==> src/rtl/im_port_arb_if.sv <==
// Bundle of the fetch, debug and instruction-memory signals around im_port_arb.
// Handshake: a requester holds req/addr until it sees gnt in the same cycle.
// The granted read returns one cycle later as a single-cycle rvalid with rdata/rerr.
interface im_port_arb_if #(
    parameter int DATA_W = 32
);
    logic              fetch_req;
    logic [31:0]       fetch_addr;
    logic              fetch_gnt;
    logic              fetch_rvalid;
    logic [DATA_W-1:0] fetch_rdata;
    logic              fetch_rerr;

    logic              dbg_req;
    logic [31:0]       dbg_addr;
    logic              dbg_gnt;
    logic              dbg_rvalid;
    logic [DATA_W-1:0] dbg_rdata;
    logic              dbg_rerr;

    logic [31:0]       im_addr;
    logic [DATA_W-1:0] im_data;

    modport slave (
        input  fetch_req, fetch_addr, dbg_req, dbg_addr, im_data,
        output fetch_gnt, fetch_rvalid, fetch_rdata, fetch_rerr,
        output dbg_gnt, dbg_rvalid, dbg_rdata, dbg_rerr, im_addr
    );

    modport master (
        output fetch_req, fetch_addr, dbg_req, dbg_addr, im_data,
        input  fetch_gnt, fetch_rvalid, fetch_rdata, fetch_rerr,
        input  dbg_gnt, dbg_rvalid, dbg_rdata, dbg_rerr, im_addr
    );
endinterface

==> src/rtl/im_port_arb.sv <==
// Fixed-priority fetch/debug arbiter for the instruction-memory read port,
// with starvation relief for debug and registered per-port responses.
module im_port_arb #(
    parameter int ADDR_W   = 8,
    parameter int DATA_W   = 32,
    parameter int MAX_WAIT = 4
) (
    input  logic              clk,
    input  logic              rst_n,
    im_port_arb_if.slave      bus,
    output logic [3:0]        wait_cnt_o
);
    logic              dbg_win;
    logic              fetch_win;
    logic [31:0]       win_addr;
    logic              oor;
    logic [DATA_W-1:0] rdata_d;
    logic [3:0]        wait_cnt_d;
    logic [3:0]        wait_cnt_q;

    logic              fetch_rvalid_q;
    logic [DATA_W-1:0] fetch_rdata_q;
    logic              fetch_rerr_q;
    logic              dbg_rvalid_q;
    logic [DATA_W-1:0] dbg_rdata_q;
    logic              dbg_rerr_q;

    always_comb begin
        // Grants are forced low while reset is asserted, whatever the requests.
        dbg_win   = rst_n && bus.dbg_req &&
                    (!bus.fetch_req || (wait_cnt_q == 4'(MAX_WAIT)));
        fetch_win = rst_n && bus.fetch_req && !dbg_win;
        win_addr  = dbg_win ? bus.dbg_addr : bus.fetch_addr;
        oor       = |win_addr[31:ADDR_W];
        rdata_d   = oor ? '0 : bus.im_data;

        wait_cnt_d = 4'd0;
        if (bus.dbg_req && !dbg_win) begin
            wait_cnt_d = (wait_cnt_q == 4'(MAX_WAIT)) ? wait_cnt_q : wait_cnt_q + 4'd1;
        end
    end

    always_ff @(posedge clk or negedge rst_n) begin
        if (!rst_n) begin
            wait_cnt_q     <= 4'd0;
            fetch_rvalid_q <= 1'b0;
            fetch_rdata_q  <= '0;
            fetch_rerr_q   <= 1'b0;
            dbg_rvalid_q   <= 1'b0;
            dbg_rdata_q    <= '0;
            dbg_rerr_q     <= 1'b0;
        end else begin
            wait_cnt_q     <= wait_cnt_d;
            fetch_rvalid_q <= fetch_win;
            dbg_rvalid_q   <= dbg_win;
            // Data and error flag of a port that was not granted keep their last value.
            if (fetch_win) begin
                fetch_rdata_q <= rdata_d;
                fetch_rerr_q  <= oor;
            end
            if (dbg_win) begin
                dbg_rdata_q <= rdata_d;
                dbg_rerr_q  <= oor;
            end
        end
    end

    assign bus.fetch_gnt    = fetch_win;
    assign bus.dbg_gnt      = dbg_win;
    assign bus.im_addr      = win_addr;
    assign bus.fetch_rvalid = fetch_rvalid_q;
    assign bus.fetch_rdata  = fetch_rdata_q;
    assign bus.fetch_rerr   = fetch_rerr_q;
    assign bus.dbg_rvalid   = dbg_rvalid_q;
    assign bus.dbg_rdata    = dbg_rdata_q;
    assign bus.dbg_rerr     = dbg_rerr_q;
    assign wait_cnt_o       = wait_cnt_q;
endmodule

==> src/flat_wrapper.sv <==
// flat-port wrapper written by rule: the top's interface ports become plain ports
module im_port_arb_flat 
#(
    parameter int ADDR_W   = 8,
    parameter int DATA_W   = 32,
    parameter int MAX_WAIT = 4
)
  (clk, rst_n, wait_cnt_o, bus_fetch_req, bus_fetch_addr, bus_dbg_req, bus_dbg_addr, bus_im_data, bus_fetch_gnt, bus_fetch_rvalid, bus_fetch_rdata, bus_fetch_rerr, bus_dbg_gnt, bus_dbg_rvalid, bus_dbg_rdata, bus_dbg_rerr, bus_im_addr);
  im_port_arb_if #(.DATA_W(DATA_W)) bus_i ();
  input  logic clk;
  input  logic rst_n;
  output logic [3:0] wait_cnt_o;
  input wire logic [$bits(bus_i.fetch_req)-1:0] bus_fetch_req;
  input wire logic [$bits(bus_i.fetch_addr)-1:0] bus_fetch_addr;
  input wire logic [$bits(bus_i.dbg_req)-1:0] bus_dbg_req;
  input wire logic [$bits(bus_i.dbg_addr)-1:0] bus_dbg_addr;
  input wire logic [$bits(bus_i.im_data)-1:0] bus_im_data;
  output wire logic [$bits(bus_i.fetch_gnt)-1:0] bus_fetch_gnt;
  output wire logic [$bits(bus_i.fetch_rvalid)-1:0] bus_fetch_rvalid;
  output wire logic [$bits(bus_i.fetch_rdata)-1:0] bus_fetch_rdata;
  output wire logic [$bits(bus_i.fetch_rerr)-1:0] bus_fetch_rerr;
  output wire logic [$bits(bus_i.dbg_gnt)-1:0] bus_dbg_gnt;
  output wire logic [$bits(bus_i.dbg_rvalid)-1:0] bus_dbg_rvalid;
  output wire logic [$bits(bus_i.dbg_rdata)-1:0] bus_dbg_rdata;
  output wire logic [$bits(bus_i.dbg_rerr)-1:0] bus_dbg_rerr;
  output wire logic [$bits(bus_i.im_addr)-1:0] bus_im_addr;
  assign bus_i.fetch_req = bus_fetch_req;
  assign bus_i.fetch_addr = bus_fetch_addr;
  assign bus_i.dbg_req = bus_dbg_req;
  assign bus_i.dbg_addr = bus_dbg_addr;
  assign bus_i.im_data = bus_im_data;
  assign bus_fetch_gnt = bus_i.fetch_gnt;
  assign bus_fetch_rvalid = bus_i.fetch_rvalid;
  assign bus_fetch_rdata = bus_i.fetch_rdata;
  assign bus_fetch_rerr = bus_i.fetch_rerr;
  assign bus_dbg_gnt = bus_i.dbg_gnt;
  assign bus_dbg_rvalid = bus_i.dbg_rvalid;
  assign bus_dbg_rdata = bus_i.dbg_rdata;
  assign bus_dbg_rerr = bus_i.dbg_rerr;
  assign bus_im_addr = bus_i.im_addr;
  im_port_arb #(.ADDR_W(ADDR_W), .DATA_W(DATA_W), .MAX_WAIT(MAX_WAIT)) u_core (.clk(clk), .rst_n(rst_n), .bus(bus_i), .wait_cnt_o(wait_cnt_o));
endmodule
==> config.mk <==
export PLATFORM = ihp-sg13g2
export DESIGN_NAME = im_port_arb_flat
export DESIGN_NICKNAME = d
export VERILOG_FILES = /design/src/rtl/im_port_arb_if.sv /design/src/rtl/im_port_arb.sv /design/src/flat_wrapper.sv
export SDC_FILE = /design/constraint.sdc
export NUM_CORES = 1
export LEC_CHECK = 0
export BUFFER_PORTS_ARGS = -buffer_cell sg13g2_buf_4
export CAP_MARGIN = 30
export CORE_MARGIN = 20
export CORE_UTILIZATION = 45
export DETAILED_ROUTE_END_ITERATION = 7
export GPL_ROUTABILITY_DRIVEN = 0
export PLACE_DENSITY = 0.82
export SLEW_MARGIN = 20
export SYNTH_ARGS = -nofsm -noshare
export SYNTH_HDL_FRONTEND = slang
export SYNTH_SLANG_ARGS = --single-unit
==> constraint.sdc <==
create_clock -name clk -period 1.3 [get_ports clk]
set_input_delay 0.13 -clock clk [delete_from_list [all_inputs] [get_ports clk]]
set_output_delay 0.13 -clock clk [all_outputs]
set_load 0.1 [all_outputs]
### Yosys cells after proc, flatten, opt, wreduce, memory -nomap -nowiden

Index checks and enable logic that the tools add are counted.

| storage, ports and cells | value |
|---|---|
| latch bits | 0 |
| RAM bits | 0 |
| memories | 0 |
| output and inout bits | 106 |
| bits in registers | 72 |
| ROM bits | 0 |

| operators by class | value |
|---|---|
| add/subtract/negate cells | 1 |
| bitwise gates (word level) | 0 |
| reduce and logical (&&, ||, !) cells | 9 |
| muxes and demuxes | 4 |
| multipliers | 0 |
| magnitude comparators | 0 |
| eq/ne operators | 2 |
| divide/modulo/power cells | 0 |
| shift-type cells | 0 |

Operator list:

| operator | count |
|---|---|
| 32-bit two-way mux | 2 |
| 24-bit OR reduction | 1 |
| 4-bit two-way mux | 2 |
| 1-bit logical AND | 5 |
| 4-bit by 1-bit adder with 4-bit output, second input constant | 1 |
| 4-bit by 3-bit equality test with 1-bit output, second input constant | 1 |
| 1-bit zero test | 2 |
| 2-bit != test, second input constant | 1 |
| 1-bit logical OR | 1 |

### Logic depth before layout (Yosys ltp)

Gate-level depths: netlist of run 1.

| depth | value |
|---|---|
| depth after elaboration | 6 |
| gate-level depth with buffers | 6 |

### Worst setup path before layout of run 1

Ideal clock, no wire load.

| path | value |
|---|---|
| kind | register -> output |
| from | register u_core.wait_cnt_q[2] (netlist: u_core.wait_cnt_o[2]) |
| to | output bus_im_addr[22] |
| path buffers | 1 |
| stages on the path, launching flop included | 6 |
| arrival time | 1.666 ns |
| path slack | -0.496 ns |
| cell sequence | dfrbpq_1 > nor2b_1 > a21oi_1 > nor3_2 > buf_2 > mux2_1 |

| on the way | value |
|---|---|
| cells in the longest elaborated chain, start to end | 4 |

RTL lines:

| item | line | text |
|---|---|---|
| from (decl) | im_port_arb.sv:19 | `logic [3:0] wait_cnt_q;` |
| from (signal assigned) | im_port_arb.sv:53 | `wait_cnt_q <= wait_cnt_d;` |
| 4-bit by 3-bit equality test with 1-bit output | im_port_arb.sv:31 | `(!bus.fetch_req \|\| (wait_cnt_q == 4'(MAX_WAIT)));` |
| 1-bit logical OR | im_port_arb.sv:31 |  |
| 1-bit logical AND | im_port_arb.sv:30 | `dbg_win = rst_n && bus.dbg_req &&` |
| named net bus_dbg_gnt | flat_wrapper.sv:22 | `output wire logic [$bits(bus_i.dbg_gnt)-1:0] bus_dbg_gnt;` |
| 32-bit two-way mux | im_port_arb.sv:33 | `win_addr = dbg_win ? bus.dbg_addr : bus.fetch_addr;` |
| to (decl) | flat_wrapper.sv:26 | `output wire logic [$bits(bus_i.im_addr)-1:0] bus_im_addr;` |

The timed path passes the listed nets, and every way through them passes these cells.

### Final worst setup path of run 1

| path | value |
|---|---|
| from | register u_core.wait_cnt_q[2] (netlist: u_core.wait_cnt_o[2]) |
| to | output bus_im_addr[12] |

| on the way | value |
|---|---|
| cells in the longest elaborated chain, start to end | 4 |

RTL lines:

| item | line |
|---|---|
| 4-bit by 3-bit equality test with 1-bit output | im_port_arb.sv:31 |
| 1-bit logical OR | im_port_arb.sv:31 |
| 1-bit logical AND | im_port_arb.sv:30 |
| 32-bit two-way mux | im_port_arb.sv:33 |

No other way between the ends.

==> metrics.md, run 1 <==
| Metric | Value |
|---|---|
| Status | finished, violations left |
| Failing checks | fanout limit, setup timing |
| Clock Latency Late Sink | ~330 ps |
| Max-fanout violation count | 1 |
| Placed Area | 0.01001 mm^2 |
| Metal3 wire length | 9.223 mm |
| CTS tree | built |
| Initial antenna violation count | 0 |
| Design area | 0.01160 mm^2 |
| CP delay by family, top | buffers and inverters |
| Final setup vio count | 39 |
| Final #Nets | 709 |
| N_diodes | 0 |
| Drt drc | 0 |
| Synthesized Nets | 429 |
| Sw frac | 0.2042 |
| Largest cells by area after synthesis | dfrbpq_1, mux2_1, nor3_1 |
| Vias in the first global route | 3889 |
| Post-synthesis sequential area ratio | 0.5209 |
| Leak Pwr | approximately 320 nW |
| Top cell type's share of synthesized area | 0.5209 |
| Hold Path Class | input pin to asynchronous set/reset pin |
| Crit Path Max Fanout | 5 |
| GRT Overall Usage | 0.1068 |
| Period minus WS final | 1577 ps |
| Vias | approximately 3600 |
| Tcrit/Tclk final | 1.213 |
| # clock sinks | 72 |
| Most common cell after layout, fill and taps aside | buf_4 |
| Hold Slack | 11.07 ps |
| Internal power | roughly 4.5 mW |
| Fin. Hold Viols | 0 |
| FMAX | 0.6340 GHz |
| Comb power frac | 0.181 |
| Number of CTS-inserted buffers | 17 |
| Metal2 WL | 11.41 mm |
| Core ar. | 0.01434 mm^2 |
| Fraction of layout cells with a size suffix above 1 | 0.4823 |
| Die W | 162.7 um |
| Tap cells | 0 |
| FILL cells | 477 |
| Drt pass-1 iters | 4 |
| GR Overflow Total | 0 |
| Synth area leader | dfrbpq_1 |
| RSZ-0062 raised after global routing | true |
| Syn Area/Cell | 20.58 um^2 |
| Root Driver | buf_4 |
| Element type at the critical path end | output pin |
| Slew at the pin closest to its max-slew limit | 234.6 ps |
| Most frequent cells in the layout | buf_4, dfrbpq_1, mux2_1 |
| Fin Clk Skew | 4.799 ps |
| Crit path buf inv count | 4 |
| Vias/cell | 5.793 |
| YS warnings | 1 |
| Synth cell types | 21 |
| Clk pwr share | 0.290 |
| Critical path's slowest cell | dfrbpq_2 |
| Longest Clk Path Bufs | 2 |
| Switch Pwr | 1.157 mW |
| Clock transition at path regs | 30 ps |
| Max_cap viols | 0 |
| Crit-path cells | nor2b_2 > a21oi_2 > nor3_2 > buf_8 > buf_16 > buf_8 > mux2_2 > buf_8 |
| Crit Path Class | register to output pin |
| Flop pwr share | 0.529 |
| Routed wl Metal4 | 819 um |
| Synthesis-to-finish area growth | 71.30% |
| CTS H-tree lvls | 4 |
| Final WL | approximately 21 mm |
| Top sig layer | Metal4 |
| Std-Cell Rows | 31 |
| CP startpoint kind | register |
| Setup WS post-layout | -277.3 ps |
| # IOs | between 200 and 250 |
| First-pass GRT wire length | 30.48 mm |
| WP data arrival | between 1000 and 1500 ps |
| Slew Viols, Final | 0 |
| Synthesis-stage register bit count | 72 |
| VDD IR max | 8.902 mV |
| Detailed Place HPWL | about 16 mm |
| Largest net degree at the start of global routing | 17 |
| Port bufs | 205 |
| Wire per inst | between 30 and 40 um |
| DRT iter0 DRCs | about 180 |
| Initial core utilization | 0.4721 |
| Crit path top cell by count | buf_8 |
| Mapped Area | 0.006771 mm^2 |
| Syn Inst Count | 329 |
| ANT nets after route | 0 |
| Critical path required time | 1170 ps |
| Chip height | 162.7 um |
| Die footprint | 0.02646 mm^2 |
| Pwr/cell area | between 400 and 500 mW/mm^2 |
| Worst path max stage delay | 190 ps |
| Relative slew slack | 0.9064 |
==> worst paths after layout <==
kind	from	to	slack [ps]	cells after the start
max	u_core.wait_cnt_o[2]	bus_im_addr[12]	-280	8
min	rst_n	u_core.bus.fetch_rdata[9]	10	1
max reg2reg	u_core.wait_cnt_o[2]	u_core.bus.dbg_rdata[9]	-30	10
min reg2reg	u_core.bus.dbg_rdata[15]	u_core.bus.dbg_rdata[15]	320	1
max in group asynchronous	rst_n	u_core.bus.fetch_rdata[3]	540	4
min in group clk	bus_im_data[4]	u_core.bus.dbg_rdata[4]	80	4
==> routing by layer <==
layer | track usage | vias to the layer above
Metal3 | 0.1643 | 104
Metal1 | - | 1792
Metal4 | 0.005896 | 0
Metal2 | 0.2703 | 1707
Metal5 | 0 | -
==> synth_stat cells <==
cell type / number
buf_4: 9
xor2_1: 1
buf_2: 4
xnor2_1: 2
buf_8: 5
nor4_1: 12
or2_1: 2
buf_1: 6
mux2_1: 98
nand4_1: 2
a21oi_2: 1
a21oi_1: 1
nand3_1: 1
nor3_2: 1
nor2b_1: 3
nand2_1: 4
dfrbpq_1: 72
nor3_1: 65
nor2_1: 4
o21ai_1: 1
inv_1: 35
==> cell families after synthesis <==
kind of cell | synth area share
AO/OA/AOI/OAI | 0.004823
XOR/XNOR | 0.006431
buffers and inverters | 0.07663
flip-flops | 0.5209
multiplexers | 0.2626
AND/OR/NAND/NOR | 0.1286
==> flip-flops by register name, indices dropped and copies added (netlist names) <==
name                     count
u_core.bus.dbg_rdata        32
u_core.bus.fetch_rdata      32
u_core.wait_cnt_o            4
u_core.bus.dbg_rerr          1
u_core.bus.dbg_rvalid        1
u_core.bus.fetch_rerr        1
u_core.bus.fetch_rvalid      1
==> metrics by stage <==
| step | utilization | power, mW | worst slack (ps) | setup TNS (ps) | std cells |
|---|---|---|---|---|---|
| after floorplan | - | 3.498 | -107.6 | -3106 | 329 |
| after global placement | 0.6977 | 3.827 | 103.0 | 0 | 567 |
| after detailed placement | 0.6977 | 3.838 | 32.85 | 0 | 567 |
| after CTS | 0.7898 | 5.623 | -202.6 | -6836 | 620 |
| after global routing | 0.8087 | 5.814 | -323.1 | -10550 | 622 |
| final | 0.8087 | 5.667 | -277.3 | -8288 | 622 |
==> cell type report <==
type | instances | area (um^2) | share of cell area
timing repair buffer | 285 | 4578 | 0.3946
sequential | 72 | 3534 | 0.3047
multi-input combinational | 198 | 2811 | 0.2423
clock buffer | 24 | 442.7 | 0.03817
inverter | 35 | 190.5 | 0.01642
clock inverter | 8 | 43.55 | 0.003754
==> what timing repair did <==
item,4_1_cts,5_1_grt
endpoints found under the setup margin,34,42
pin swaps,3,2
resized for setup,61,21
setup buffers,21,10
endpoints found under the hold margin,0,0
hold buffers,0,0
==> power groups by stage <==
| stage | sequential, mW | clock (mW) | combinational, mW |
|---|---|---|---|
| 3_5_place_dp | 3.03 | 0 | 0.810 |
| 2_1_floorplan | 3.06 | 0 | 0.434 |
| 3_3_place_gp | 3.03 | 0 | 0.799 |
| 4_1_cts | 3.00 | 1.66 | 0.966 |
| 6_report | 3.00 | 1.64 | 1.03 |
| 5_1_grt | 3.00 | 1.76 | 1.06 |
Note: power is estimated with default switching activity, not from simulation.
==> run 2: changes to the inputs <==
- clock period: 1.3 -> 1.98 ns (I/O delays scaled with it)
==> run 2 against run 1 <==
  * The run ends with fanout limit unresolved
  * Sequential share of layout area up 3.9 points
  * Clock skew is 2.4 ps lower
  * Final area down 11%
  * Via count shrank 6.1%
  * Combinational power down 50%
  * Sequential cell count stayed put
  * Critical path depth down 1
  * Utilization shrank 9.3 points
  * Die area did not move
  * First-iteration DRC count fell by 4.5%
  * Largest cell class is now sequential cells
==> metrics.md, run 2 (same netlist as run 1, synthesis figures left out) <==
| Metric | Value |
|---|---|
| Status | finished, violations left |
| RSZ-0062 raised after global routing | false |
| First-pass GRT wire length | 27.99 mm |
| Relative slew slack | 0.8039 |
| Flop2flop setup slack | around 380 ps |
| CTS H-tree lvls | 4 |
| Hold Path Class | input pin to register |
| DRT iter0 DRCs | 168 |
| FMAX | 0.5489 GHz |
| Final WL | 19.04 mm |
| Drt drc | 0 |
| Tcrit/Tclk final | 0.9201 |
| Longest Clk Path Bufs | 2 |
| Pwr/cell area | between 300 and 400 mW/mm^2 |
| Period minus WS final | 1822 ps |
| Hold Slack | 85.08 ps |
| Core ar. | 0.01434 mm^2 |
| Fin. Hold Viols | 0 |
| Crit Path Max Fanout | 8 |
| Wire per inst | 32.32 um |
| Hold EP | u_core.wait_cnt_o[2] |
| Vias in the first global route | 3637 |
| Clock transition at path regs | 30 ps |
| Cells after DPL | around 560 |
| GR Overflow Total | 0 |
| FILL cells | 628 |
| WP data arrival | 1620 ps |
| CP startpoint kind | register |
| Final setup vio count | 0 |
| Initial antenna violation count | 0 |
| Place WS | about 400 ps |
| Footprint of the multi-input gates | 0.002725 mm^2 |
| Failing checks | fanout limit |
| Most common cell after layout, fill and taps aside | buf_4 |
| Hold Buf Count CTS | 0 |
| Worst hold path depth | 3 |
| Slew Viols, Final | 0 |
| Vias/cell | 5.744 |
| Die W | ~160 um |
| Root Driver | buf_4 |
| Hold path start | bus_dbg_req |
| CTS tree | built |
| Tap cells | 0 |
| VDD IR max | 3.962 mV |
| Largest net degree at the start of global routing | 17 |
| Setup TNS | 0 ps |
| Number of CTS-inserted buffers | 17 |
| Fin util | 0.7158 |
| Post-route insts no fill | 589 |
| Vias | between 3000 and 4000 |
| Element type at the critical path end | output pin |
| Crit Path Class | register to output pin |
| Detailed Place HPWL | ~16 mm |
| N_diodes | 0 |
| Setup WS post-layout | 158.2 ps |
| Fraction of layout cells with a size suffix above 1 | 0.3888 |
| Final #Nets | 683 |
| GRT Overall Usage | 0.09807 |
| Leak Pwr | 351.5 nW |
| FF-to-FF End | u_core.bus.dbg_rdata[21] |
| Die footprint | approximately 0.026 mm^2 |
| Critical path required time | 1780 ps |
| # IOs | 206 |
| Max-fanout violation count | 1 |
| # clock sinks | 72 |
| Initial core utilization | 0.4721 |
| Max_cap viols | 0 |
| Port bufs | 205 |
| Chip height | 162.7 um |
| Drt pass-1 iters | 4 |
| ANT nets after route | 0 |
| Clock Latency Late Sink | 330 ps |
| Worst r2r src | u_core.wait_cnt_o[2] |
| Reg2Reg Depth | 8 |
| Slew at the pin closest to its max-slew limit | 491.8 ps |
| Sequential cell area | 0.003527 mm^2 |
| Std-Cell Rows | 31 |
| Most frequent cells in the layout | buf_4, mux2_1, dfrbpq_1 |
| Fin Clk Skew | 2.448 ps |
| Synthesis-to-finish area growth | 51.61% |
## run 2: cell count changes in the layout (fill, tap and decap cells not counted), moves of 4 or more
cell	change
buf_16	-18
buf_4	+31
mux2_1	+32
buf_2	-10
dfrbpq_2	-4
dfrbpq_1	+4
buf_8	-32
mux2_2	-32
buf_1	-4
## run 2: worst max-delay path by stage
stage / endpoint / from
final: bus_im_addr[4] / u_core.wait_cnt_o[2]
after global routing: bus_im_addr[4] / u_core.wait_cnt_o[2]
after CTS: bus_im_addr[14] / u_core.wait_cnt_o[2]
after detailed placement: bus_im_addr[14] / u_core.wait_cnt_o[2]
after global placement: u_core.bus.fetch_rdata[16] / bus_fetch_addr[17]
after floorplan: bus_im_addr[22] / u_core.wait_cnt_o[2]
## run 2: power breakdown
| group | internal (mW) | switching [mW] |
|---|---|---|
| combinational | 0.214 | 0.301 |
| clock | 0.620 | 0.388 |
| sequential | 1.97 | 0.00454 |
## run 2: layer usage
| metal | wire length [um] | share of wire | global-route usage |
|---|---|---|---|
| Metal2 | 10660 | 0.56 | 0.2603 |
| Metal3 | 7868 | 0.41 | 0.1443 |
| Metal4 | 505 | 0.027 | 0.002081 |
| Metal5 | 0 | 0 | 0 |
## run 2: repair_timing
action	in CTS	in global routing
endpoints found under the setup margin	0	16
setup buffers	0	3
resized for setup	0	0
## run 2: area by class of cell
type	count	area share
sequential	72	0.3436
inverter	35	0.01856
clock buffer	17	0.03818
timing repair buffer	259	0.3300
multi-input combinational	198	0.2655
clock inverter	8	0.004242
## run 2: worst max-delay path, stage by stage, from the launching register on
cell and delay [ps]:
dfrbpq_1 220, nor2b_1 140, a21oi_1 110, nor3_2 130
buf_2 130, buf_1 210, mux2_1 210, buf_4 140
## run 2: per-stage QoR
stage	area, um^2	power (mW)
floorplan	6771	2.284
global placement	9807	2.498
detailed placement	9807	2.505
CTS	10240	3.514
global route	10270	3.588
finish	10270	3.494
==> run 3: changes to the inputs <==
- clock period: 1.98 -> 1.7 ns (I/O delays scaled with it)
==> run 3 against run 2 <==
  * Sequential share of layout area fell by 0.50 points
  * Clock skew rose by 1.3 ps
  * The run still ends with fanout limit unresolved
  * Non-clock buffer count fell by 3
  * Critical path type unchanged
  * Die area did not move
  * Critical endpoint is now bus_im_addr[13]
  * Highest routed layer unchanged
==> metrics.md, run 3 (same netlist as run 1, synthesis figures left out) <==
| Metric | Value |
|---|---|
| Die W | 162.7 um |
| Setup TNS | 0 ps |
| Chip height | 162.7 um |
| Hold Path Class | input pin to asynchronous set/reset pin |
| Critical path's slowest cell | dfrbpq_2 |
| Clock transition at path regs | 30 ps |
| CP delay by family, top | buffers and inverters |
| Tcrit/Tclk final | 0.9411 |
| Relative slew slack | 0.8999 |
| CTS H-tree lvls | 4 |
| Final WL | approximately 19 mm |
| Crit Path Class | register to output pin |
| CTS tree | built |
| Sequential cell area | 0.003531 mm^2 |
| Vias | 3332 |
| Pwr/cell area | 398.8 mW/mm^2 |
| Crit Path Max Fanout | 8 |
| Vias in the first global route | ~3700 |
| Setup WS post-layout | 100.2 ps |
| ANT nets after route | 0 |
| Most frequent cells in the layout | buf_4, mux2_1, dfrbpq_1 |
| Period minus WS final | 1600 ps |
| Die footprint | 0.02646 mm^2 |
| First-pass GRT wire length | 28.69 mm |
| Synthesis-to-finish area growth | 53.99% |
| RSZ-0062 raised after global routing | false |
| Clock Latency Late Sink | 340 ps |
| Initial core utilization | 0.4721 |
| Critical path required time | 1530 ps |
| Reg2Reg Depth | 6 |
| Place WS | 196.5 ps |
| FMAX | 0.6251 GHz |
| Port bufs | about 200 |
| GRT Overall Usage | 0.1004 |
| Crit-path cells | nor2b_2 > a21oi_2 > nor3_2 > buf_8 > buf_1 > mux2_1 > buf_4 |
| Longest Clk Path Bufs | 2 |
| Std-Cell Rows | 31 |
| Failing checks | fanout limit |
| Status | finished, violations left |
| Slew Viols, Final | 0 |
| Leak Pwr | 348.1 nW |
| Fraction of layout cells with a size suffix above 1 | 0.4266 |
| Vias/cell | 5.619 |
| Footprint of the multi-input gates | 0.002751 mm^2 |
| Fin. Hold Viols | 0 |
| Crit. path cell count | 7 |
| Root Driver | buf_4 |
| Final #Nets | a little under 700 |
| # IOs | 206 |
| Drt pass-1 iters | 4 |
| Tap cells | 0 |
| GR Overflow Total | 0 |
| Wire per inst | 32.79 um |
| N_diodes | 0 |
| DRT iter0 DRCs | 161 |
| Crit path buf inv count | 3 |
| Number of CTS-inserted buffers | 17 |
| Most common cell after layout, fill and taps aside | buf_4 |
| Max_cap viols | 0 |
| Largest net degree at the start of global routing | 17 |
| Drt drc | 0 |
| Final setup vio count | 0 |
| Detailed Place HPWL | about 17 mm |
| Fin Clk Skew | ~3.8 ps |
| Core ar. | about 0.014 mm^2 |
| CP startpoint kind | register |
| Element type at the critical path end | output pin |
| WP data arrival | 1430 ps |
| Worst path max stage delay | 210 ps |
| Slew at the pin closest to its max-slew limit | 250.9 ps |
| FILL cells | 620 |
| # clock sinks | 72 |
| VDD IR max | between 6 and 7 mV |
| Max-fanout violation count | 1 |
| Initial antenna violation count | 0 |
==> run 3: changes by cell type in the layout (fill, tap and decap cells not counted), moves of 4 or more <==
cell | previous run | this run
buf_1 | 49 | 42
buf_2 | 3 | 7
buf_8 | 16 | 21
mux2_1 | 98 | 89
mux2_2 | 0 | 9
==> run 3: area by class of cell <==
class | instances | share of cell area
Sequential cell | 72 | 0.3386
Timing Repair Buffer | 256 | 0.3327
Multi-Input combinational cell | 198 | 0.2638
Clock buffer | 24 | 0.04246
Inverter | 35 | 0.01827
Clock inverter | 8 | 0.004176
==> run 3: worst paths after layout <==
kind,from,to,slack (ps)
max,u_core.wait_cnt_o[2],bus_im_addr[13],100
min,rst_n,u_core.bus.fetch_rdata[16],40
max reg2reg,u_core.wait_cnt_o[2],u_core.bus.fetch_rdata[20],420
min reg2reg,u_core.bus.fetch_rdata[26],u_core.bus.fetch_rdata[26],320
max in group asynchronous,rst_n,u_core.bus.fetch_rdata[5],720
min in group clk,bus_dbg_req,u_core.wait_cnt_o[2],70
==> run 3: power by group <==
part	internal [mW]	switching, mW
logic	0.261	0.355
clock network	0.769	0.477
registers	2.29	0.00507
total	3.32	0.837
==> run 3: per-stage QoR <==
step | instances | util | power, mW | cell area, um^2 | hold slack, ps
2_1_floorplan | 329 | - | 2.664 | 6789 | 267.0
3_3_place_gp | 560 | 0.6902 | 2.923 | 9899 | 312.0
3_5_place_dp | 560 | 0.6902 | 2.930 | 9899 | 312.3
4_1_cts | 593 | 0.7257 | 4.172 | 10410 | 30.77
5_1_grt | 593 | 0.7270 | 4.274 | 10430 | 16.33
6_report | 593 | 0.7270 | 4.158 | 10430 | 43.55
==> run 3: repair_timing <==
action	CTS	global route
gates resized for setup	0	5
setup buffers	1	0
hold buffers	0	0
endpoints found under the setup margin	31	8
gates cloned	0	0
pin swaps	1	0
==> run 3: routing by layer <==
metal	wire length (um)	vias up	global-route usage
Metal1	-	1725	-
Metal2	11100	1568	0.2604
Metal3	8126	39	0.1528
Metal4	220	0	0.001387
Metal5	0	-	0
